===== config.mk =====
export PLATFORM = asap7
export DESIGN_NAME = pc_fetch_unit
export DESIGN_NICKNAME = d
export VERILOG_FILES = /design/src/rtl/cpu_pkg.sv /design/src/rtl/return_stack.sv /design/src/rtl/pc_fetch_unit.sv
export SDC_FILE = /design/constraint.sdc
export NUM_CORES = 1
export LEC_CHECK = 0
export BUFFER_PORTS_ARGS = -buffer_cell BUFx2_ASAP7_75t_R
export CAP_MARGIN = 20
export CELL_PAD_IN_SITES_DETAIL_PLACEMENT = 0
export CELL_PAD_IN_SITES_GLOBAL_PLACEMENT = 2
export CORE_AREA = 0.5 0.5 11.2 11.4
export CORNER = BC
export DETAILED_ROUTE_END_ITERATION = 10
export DIE_AREA = 0 0 11.7 11.9
export PLACE_DENSITY = 0.79
export SYNTH_ARGS = -nofsm -noshare
export SYNTH_HDL_FRONTEND = slang
export SYNTH_SLANG_ARGS = --single-unit

===== constraint.sdc =====
# times in ps, capacitances in fF
create_clock -name clk -period 247 [get_ports clk]
set_clock_uncertainty 10 [all_clocks]
set_input_delay 49.4 -clock clk [delete_from_list [all_inputs] [get_ports clk]]
set_output_delay 49.4 -clock clk [all_outputs]
set_load 2 [all_outputs]

===== src/rtl/cpu_pkg.sv =====
// Shared CPU definitions: default fetch-unit geometry and the flow-control
// strobe encoding that the control unit and the fetch unit both use.
package cpu_pkg;

  localparam int PC_WIDTH_DEF    = 10;
  localparam int STACK_DEPTH_DEF = 4;

  typedef enum logic [1:0] {
    FLOW_SEQ  = 2'd0,
    FLOW_JUMP = 2'd1,
    FLOW_CALL = 2'd2,
    FLOW_RET  = 2'd3
  } flow_e;

  // Collapses the raw strobes to one action; ret beats call beats jump.
  function automatic flow_e flow_decode(input logic ret, input logic call,
                                        input logic jump);
    flow_e f;
    if (ret)       f = FLOW_RET;
    else if (call) f = FLOW_CALL;
    else if (jump) f = FLOW_JUMP;
    else           f = FLOW_SEQ;
    return f;
  endfunction

endpackage


===== src/rtl/return_stack.sv =====
// Hardware return-address LIFO with a saturating depth counter.
// Push is ignored when full, pop is ignored when empty.
module return_stack
  import cpu_pkg::*;
#(
  parameter int WIDTH = PC_WIDTH_DEF,
  parameter int DEPTH = STACK_DEPTH_DEF
) (
  input  logic                       clk,
  input  logic                       reset,
  input  logic                       push_i,
  input  logic                       pop_i,
  input  logic [WIDTH-1:0]           push_data_i,
  output logic [WIDTH-1:0]           top_data_o,
  output logic [$clog2(DEPTH):0]     depth_o,
  output logic                       full_o,
  output logic                       empty_o
);

  localparam int AW = $clog2(DEPTH);
  localparam int DW = AW + 1;

  logic [WIDTH-1:0] mem_q [DEPTH];
  logic [DW-1:0]    depth_q, depth_d;
  logic [AW-1:0]    wr_idx, top_idx;
  logic             do_push, do_pop;

  assign full_o  = (depth_q == DW'(DEPTH));
  assign empty_o = (depth_q == '0);
  assign do_push = push_i && !full_o;
  assign do_pop  = pop_i && !empty_o;

  // DEPTH is a power of two, so the low bits of depth_q minus one always
  // land on the most recent entry, including when the stack is full.
  assign wr_idx  = depth_q[AW-1:0];
  assign top_idx = depth_q[AW-1:0] - AW'(1);

  assign top_data_o = mem_q[top_idx];
  assign depth_o    = depth_q;

  always_comb begin
    // NOTE: assign a default before any branch so no path leaves depth_d unassigned (which would infer a latch).
    depth_d = depth_q;
    if (do_pop)       depth_d = depth_q - DW'(1);
    else if (do_push) depth_d = depth_q + DW'(1);
  end

  // NOTE: entries above depth are never read, so storage needs no reset; only the counter does.
  always_ff @(posedge clk) begin
    if (do_push && !do_pop) mem_q[wr_idx] <= push_data_i;
  end

  // NOTE: sequential state uses non-blocking assignment so all registers update from pre-edge values.
  always_ff @(posedge clk or posedge reset) begin
    if (reset) depth_q <= '0;
    else       depth_q <= depth_d;
  end

endmodule


===== src/rtl/pc_fetch_unit.sv =====
// Program counter and sequencing: next-PC selection (seq/jump/call/ret),
// return-address stack control and sticky overflow/underflow flags.
module pc_fetch_unit
  import cpu_pkg::*;
#(
  parameter int PC_WIDTH    = PC_WIDTH_DEF,
  parameter int STACK_DEPTH = STACK_DEPTH_DEF
) (
  input  logic                           clk,
  input  logic                           reset,
  input  logic                           stall,
  input  logic                           jump,
  input  logic                           call,
  input  logic                           ret,
  input  logic [PC_WIDTH-1:0]            target,
  output logic [PC_WIDTH-1:0]            pc,
  output logic [$clog2(STACK_DEPTH):0]   depth,
  output logic                           err_overflow,
  output logic                           err_underflow
);

  flow_e               flow;
  logic [PC_WIDTH-1:0] pc_q, pc_d, pc_inc, top_data;
  logic                ovf_q, ovf_d, unf_q, unf_d;
  logic                push, pop, full, empty;

  assign flow   = flow_decode(ret, call, jump);
  assign pc_inc = pc_q + PC_WIDTH'(1);

  always_comb begin
    pc_d  = pc_q;
    ovf_d = ovf_q;
    unf_d = unf_q;
    push  = 1'b0;
    pop   = 1'b0;
    if (!stall) begin
      unique case (flow)
        FLOW_RET: begin
          // An empty-stack return falls through to the next instruction.
          if (empty) begin
            pc_d  = pc_inc;
            unf_d = 1'b1;
          end else begin
            pc_d = top_data;
            pop  = 1'b1;
          end
        end
        FLOW_CALL: begin
          pc_d = target;
          if (full) ovf_d = 1'b1;
          else      push  = 1'b1;
        end
        FLOW_JUMP: pc_d = target;
        FLOW_SEQ:  pc_d = pc_inc;
      endcase
    end
  end

  always_ff @(posedge clk or posedge reset) begin
    if (reset) begin
      pc_q  <= '0;
      ovf_q <= 1'b0;
      unf_q <= 1'b0;
    end else begin
      pc_q  <= pc_d;
      ovf_q <= ovf_d;
      unf_q <= unf_d;
    end
  end

  return_stack #(
    .WIDTH (PC_WIDTH),
    .DEPTH (STACK_DEPTH)
  ) u_return_stack (
    .clk         (clk),
    .reset       (reset),
    .push_i      (push),
    .pop_i       (pop),
    .push_data_i (pc_inc),
    .top_data_o  (top_data),
    .depth_o     (depth),
    .full_o      (full),
    .empty_o     (empty)
  );

  assign pc            = pc_q;
  assign err_overflow  = ovf_q;
  assign err_underflow = unf_q;

endmodule


Word-level counts from Yosys, hierarchy flattened
Memory sizes are Yosys's and may differ from the RTL's.
Cells that the tools add are included.
{"block": "word_totals", "reg_bits": 15, "wordCells": 41, "input_bits": 16, "out_inout_bits": 15, "n_memories": 1, "mem_bits_rw": 40}
{"block": "classes", "eq_ne": 4, "n_addsub": 4, "bitwise_logic": 1, "reduce_logical": 12, "muxes": 15}
{"memory": "u_return_stack.mem_q", "depth": 4, "width": 10, "rd": 1, "rd_clocked_by_memory_dff": 0, "wr": 1, "line_no": "return_stack.sv:23", "rtl": "logic [WIDTH-1:0] mem_q [DEPTH];"}
{"cell": "10-bit case mux with 3 select lines", "count": 1}
{"cell": "10-bit by 1-bit adder with 10-bit output, second input constant", "count": 1}
{"cell": "10-bit 2-to-1 mux", "count": 1}
{"cell": "1-bit 2-to-1 mux", "count": 9}
{"cell": "3-bit 2-to-1 mux", "count": 2}
{"cell": "3-bit AND reduction", "count": 2}
{"cell": "2-bit equality test, second input constant", "count": 2}
{"cell": "2-bit 2-to-1 mux", "count": 2}
{"cell": "3-bit by 1-bit adder with 3-bit output, second input constant", "count": 1}
{"cell": "3-bit equality test, second input constant", "count": 1}
{"cell": "1-bit logical AND", "count": 3}
{"cell": "1-bit logical NOT", "count": 3}
{"cell": "3-bit logical NOT", "count": 1}
{"cell": "3-bit by 1-bit subtractor with 3-bit output, second input constant", "count": 1}
{"cell": "2-bit by 1-bit equality test with 1-bit output, second input constant", "count": 1}
{"cell": "2-bit logical NOT", "count": 1}
{"cell": "2-bit nonzero test", "count": 1}
{"cell": "2-bit OR reduction", "count": 1}
{"cell": "2-bit by 1-bit subtractor with 2-bit output, second input constant", "count": 1}
{"cell": "1-bit inverter", "count": 1}

Depth between registers and ports, before layout
{"block": "depth", "word_depth": 11, "mapped_depth": 7}

Hierarchy
A second synthesis with hierarchy kept.
{"block": "unflattened", "hier_cells": 335, "hier_area_um2": 44.002}
{"mod": "return_stack", "instances": 1, "cells_per_inst": 226, "seq_area_each_um2": 12.801, "area_each_um2": 29.772}
{"mod": "pc_fetch_unit", "instances": 1, "cells_per_inst": 109, "seq_area_each_um2": 4.549, "area_each_um2": 14.230}

Worst setup path before layout
No wires, ideal clock.
{"block": "synth_timing", "kind": "register to register", "start": "register pc_q[1] (netlist: pc[1])", "end": "register pc_q[9] (netlist: pc[9])", "arrival_ps": 205.9, "setup_slack_ps": 25.8, "stages_incl_launch_ff": 6, "n_path_buf": 0, "setup_time_ps": 5.3, "path_cell_list": "DFFASRHQNx1 -> OR5x1 -> OR5x1 -> XNOR2x1 -> OA221x2 -> OA22x2"}
{"block": "synth_via", "elab_chain_len": 3}
{"element": "start: declaration", "line_no": "pc_fetch_unit.sv:23", "rtl": "logic [PC_WIDTH-1:0] pc_q, pc_d, pc_inc, top_data;"}
{"element": "start signal: assignment", "line_no": "pc_fetch_unit.sv:65", "rtl": "pc_q <= pc_d;"}
{"element": "10-bit by 1-bit adder with 10-bit output (*)", "line_no": "pc_fetch_unit.sv:28", "rtl": "assign pc_inc = pc_q + PC_WIDTH'(1);"}
{"element": "10-bit 2-to-1 mux", "line_no": "pc_fetch_unit.sv:40", "rtl": "if (empty) begin"}
{"element": "10-bit case mux with 3 select lines (*)", "line_no": "pc_fetch_unit.sv:37", "rtl": "unique case (flow)"}
Every way passes the cells marked *; elsewhere a longest branch is shown, timed or not.
A chain may end at the register's enable or synchronous reset.

Worst setup path in the final report
{"block": "layout_timing", "start": "register u_return_stack.depth_q[0] (netlist: u_return_stack.depth_o[0])", "end": "output depth[0]"}
{"element": "start: declaration", "line_no": "return_stack.sv:24", "rtl": "logic [DW-1:0] depth_q, depth_d;"}
{"element": "start signal: assignment", "line_no": "return_stack.sv:56", "rtl": "else depth_q <= depth_d;"}
{"element": "end: declaration", "line_no": "pc_fetch_unit.sv:17", "rtl": "output logic [$clog2(STACK_DEPTH):0] depth,"}
No word-level cell between the ends.

==> metrics.md <==
| Metric | Value |
|---|---|
| #FFs+latches synth | 55 |
| DIE AREA | ~140 um2 |
| Max Slew Vio Count | 0 |
| Total CTS buffers | 5 |
| Final TNS setup | 0 ps |
| Routability cong. | a little over 0.5 |
| Worst hold path type | in -> async |
| Crit. End Element | output pin |
| Internal power | around 1.1 mW |
| Yosys cell types | 31 |
| Largest net degree at the start of global routing | 22 |
| IO buf count | 30 |
| VDD IR-drop max | roughly 10 mV |
| Layout net count | roughly 370 |
| CTS root buf | BUFx4 |
| CTS H-tree lvls | 2 |
| CP Launch Type | flop |
| Vias in the first global route | ~2800 |
| Drt drc | 0 |
| Worst-path cell chain | INVx1 > BUFx3 > BUFx2 |
| Share of layout cells above drive strength 1 | 0.3771 |
| Unrepaired setup endpoints after global routing | false |
| Clk Latency, worst-skew pair | 46 ps |
| Fin crit period | 237.9 ps |
| Clock group share of total power | 0.096 |
| GRT Util Overall | 0.08372 |
| Core ar. | roughly 110 um2 |
| DP Worst Slack | roughly 24 ps |
| Total Wirelength | ~940 um |
| Relative slew slack | 0.6788 |
| WP data arrival | ~180 ps |
| Crit-path leading delay family | buffers and inverters |
| Placed insts | 431 |
| # diodes | 0 |
| DR iter-0 viols | 93 |
| HPWL after detailed placement | 635.7 um |
| P_sw | approximately 660 uW |
| Initial Util | 0.3703 |
| Die width | 11.70 um |
| Sequential area share after synthesis | 0.4078 |
| Final setup viols | 0 |
| Max incr delay on CP | a little under 50 ps |
| Hold_buf cts | 0 |
| Layout area overhead | 12.54% |
| Req. time, crit path | 188 ps |
| Yosys warning total | 1 |
| Sw Ratio | 0.3710 |
| Fmax | between 4 and 5 GHz |
| I/O Pins | 31 |
| First-pass GRT wire length | roughly 1400 um |
| Most frequent cells in the layout | NAND2x1 (48), OA21x2 (44), DFFHQNx1 (40) |
| Final instance area | around 48 um2 |
| Syn Area/Cell | roughly 0.13 um2 |
| Max_cap viols | 0 |
| Max Root-Sink Buffers | 2 |
| Cell Pwr Density | between 30000 and 40000 mW/mm2 |
| Hold Fails Final Rpt | 0 |
| Post-DRT Antenna Nets | 0 |
| Rows | 40 |
| WL per Instance | 2.139 um |
| Worst Path Buf+Inv | 3 |
| Clk slew on worst S/H paths | 23 ps |
| WS Path Type | reg -> out |
| Final non-filler cell total | approximately 440 |
| First drt pass iteration count | 4 |
| TritonCTS clock tree | done |
| Post-DR vias/cell | approximately 6.9 |
| Vias | 3039 |
| Max FO, Critical Path | 11 |
| CTS Sinks | between 50 and 60 |
| Synth Instances | around 320 |
| Least-Margin Pin Slew | about 100 ps |
| Pleak | 26.59 nW |
| Master of the slowest instance on the critical path | DFFASRHQNx1 |
| Tcrit/Tclk final | 0.9634 |
| Top_reg_cell synth | DFFHQNx1 |
| Mapped cell area | ~43 um2 |
| Logic pwr share | 0.499 |
| Reg power frac | 0.405 |
| Final WS setup | just over 9 ps |
| Commonest non-fill, non-tap cell in the layout | NAND2x1 |
| Die Span Y | between 10 and 15 um |
| Asr flop ratio synth | 0.2727 |
| Status | finished clean |
| Post-DP Area | roughly 47 um2 |
| Remaining Overflow, GRT | 0 |
[synth_stat cells (2+ instances only)]
| cell | n | area, um2 |
|---|---|---|
| OA211x2 | 10 | 1.166 |
| OAI22x1 | 4 | 0.5832 |
| NAND2x1 | 48 | 4.199 |
| AND2x2 | 9 | 0.7873 |
| OA22x2 | 8 | 1.166 |
| AOI22x1 | 3 | 0.4374 |
| AND4x1 | 2 | 0.2041 |
| DFFHQNx1 | 40 | 11.66 |
| AO32x1 | 3 | 0.3499 |
| AO21x1 | 20 | 1.750 |
| INVx1 | 27 | 1.181 |
| DFFASRHQNx1 | 15 | 5.686 |
| OAI21x1 | 4 | 0.4666 |
| AO221x1 | 10 | 1.458 |
| OA21x2 | 44 | 4.491 |
| XNOR2x2 | 5 | 0.8019 |
| NAND3x1 | 2 | 0.3208 |
| OR4x1 | 3 | 0.3062 |
| OR5x1 | 2 | 0.2333 |
| OR3x1 | 11 | 0.9623 |
| BUFx2 | 23 | 1.677 |
| AOI21x1 | 2 | 0.2333 |
| AND3x1 | 10 | 0.8748 |
| OR2x2 | 6 | 0.5249 |
[worst reg2reg max path, stage by stage (launching register included)]
cell and delay (ps):
DFFASRHQNx1 49, OR5x1 49, OR5x1 41, XNOR2x1 26, OA221x2 31, OA22x2 19
[routing by layer]
metal	routed length, um	track usage
M2	395	0.2004
M3	469	0.1715
M4	59	0.02115
M5	12	0.01398
M6	0	0
M7	0	0
[final timing paths]
path,cells past startpoint,start,slack (ps),endpoint
worst max-delay path,3,u_return_stack.depth_o[0],9,depth[0]
worst min-delay path,2,reset,11,pc[8]
worst max register to register,5,pc[2],19,pc[9]
worst min register to register,1,err_overflow,28,err_overflow
max in group asynchronous,2,reset,195,pc[1]
min in group clk,4,target[1],22,pc[1]
[final cells by class]
| class | instances | area, um2 |
|---|---|---|
| clock buffer | 6 | 0.6269 |
| clock inverter | 1 | 0.07290 |
| fill | 596 | 67.01 |
| inverter | 27 | 1.196 |
| multi-input combinational | 211 | 22.15 |
| sequential | 55 | 17.35 |
| tap | 80 | 2.333 |
| tie | 15 | 0.6561 |
| timing repair buffer | 43 | 3.499 |
[through the flow]
stage | hold slack (ps) | power [mW] | utilization
after global placement | 27.36 | 1.617 | 0.4105
after floorplan | 25.90 | 1.474 | -
after global routing | 13.55 | 1.833 | 0.4168
after CTS | 15.20 | 1.781 | 0.4168
final | 11.45 | 1.773 | 0.4168
after detailed placement | 27.11 | 1.617 | 0.4105
[sequential cells by signal, summed over array words and instances (netlist names)]
name                    count
err_overflow                1
u_return_stack.depth_o      3
err_underflow               1
pc                         10
u_return_stack.mem_q       40
[cell families after synthesis]
kind of cell / after synthesis / share of synthesized area
simple gates: 94 / 0.1998
other cells: 1 / 0.001028
xor+xnor: 7 / 0.02673
compound gates: 110 / 0.2940
buf+inv: 51 / 0.07060
flops: 55 / 0.4078
[timing repair]
item	in CTS	in global routing
setup buffers	0	0
gates resized for setup	1	0
setup endpoints to repair	1	0
[power by group through the flow]
stage               Clock (mW)  Combinational (mW)  Sequential [mW]
finish                   0.170               0.886            0.718
global route             0.180               0.926            0.727
CTS                      0.173               0.890            0.718
detailed placement           0               0.887            0.730
global placement             0               0.885            0.732
floorplan                    0               0.766            0.708
No activity file was read; power rests on OpenSTA's default activity.
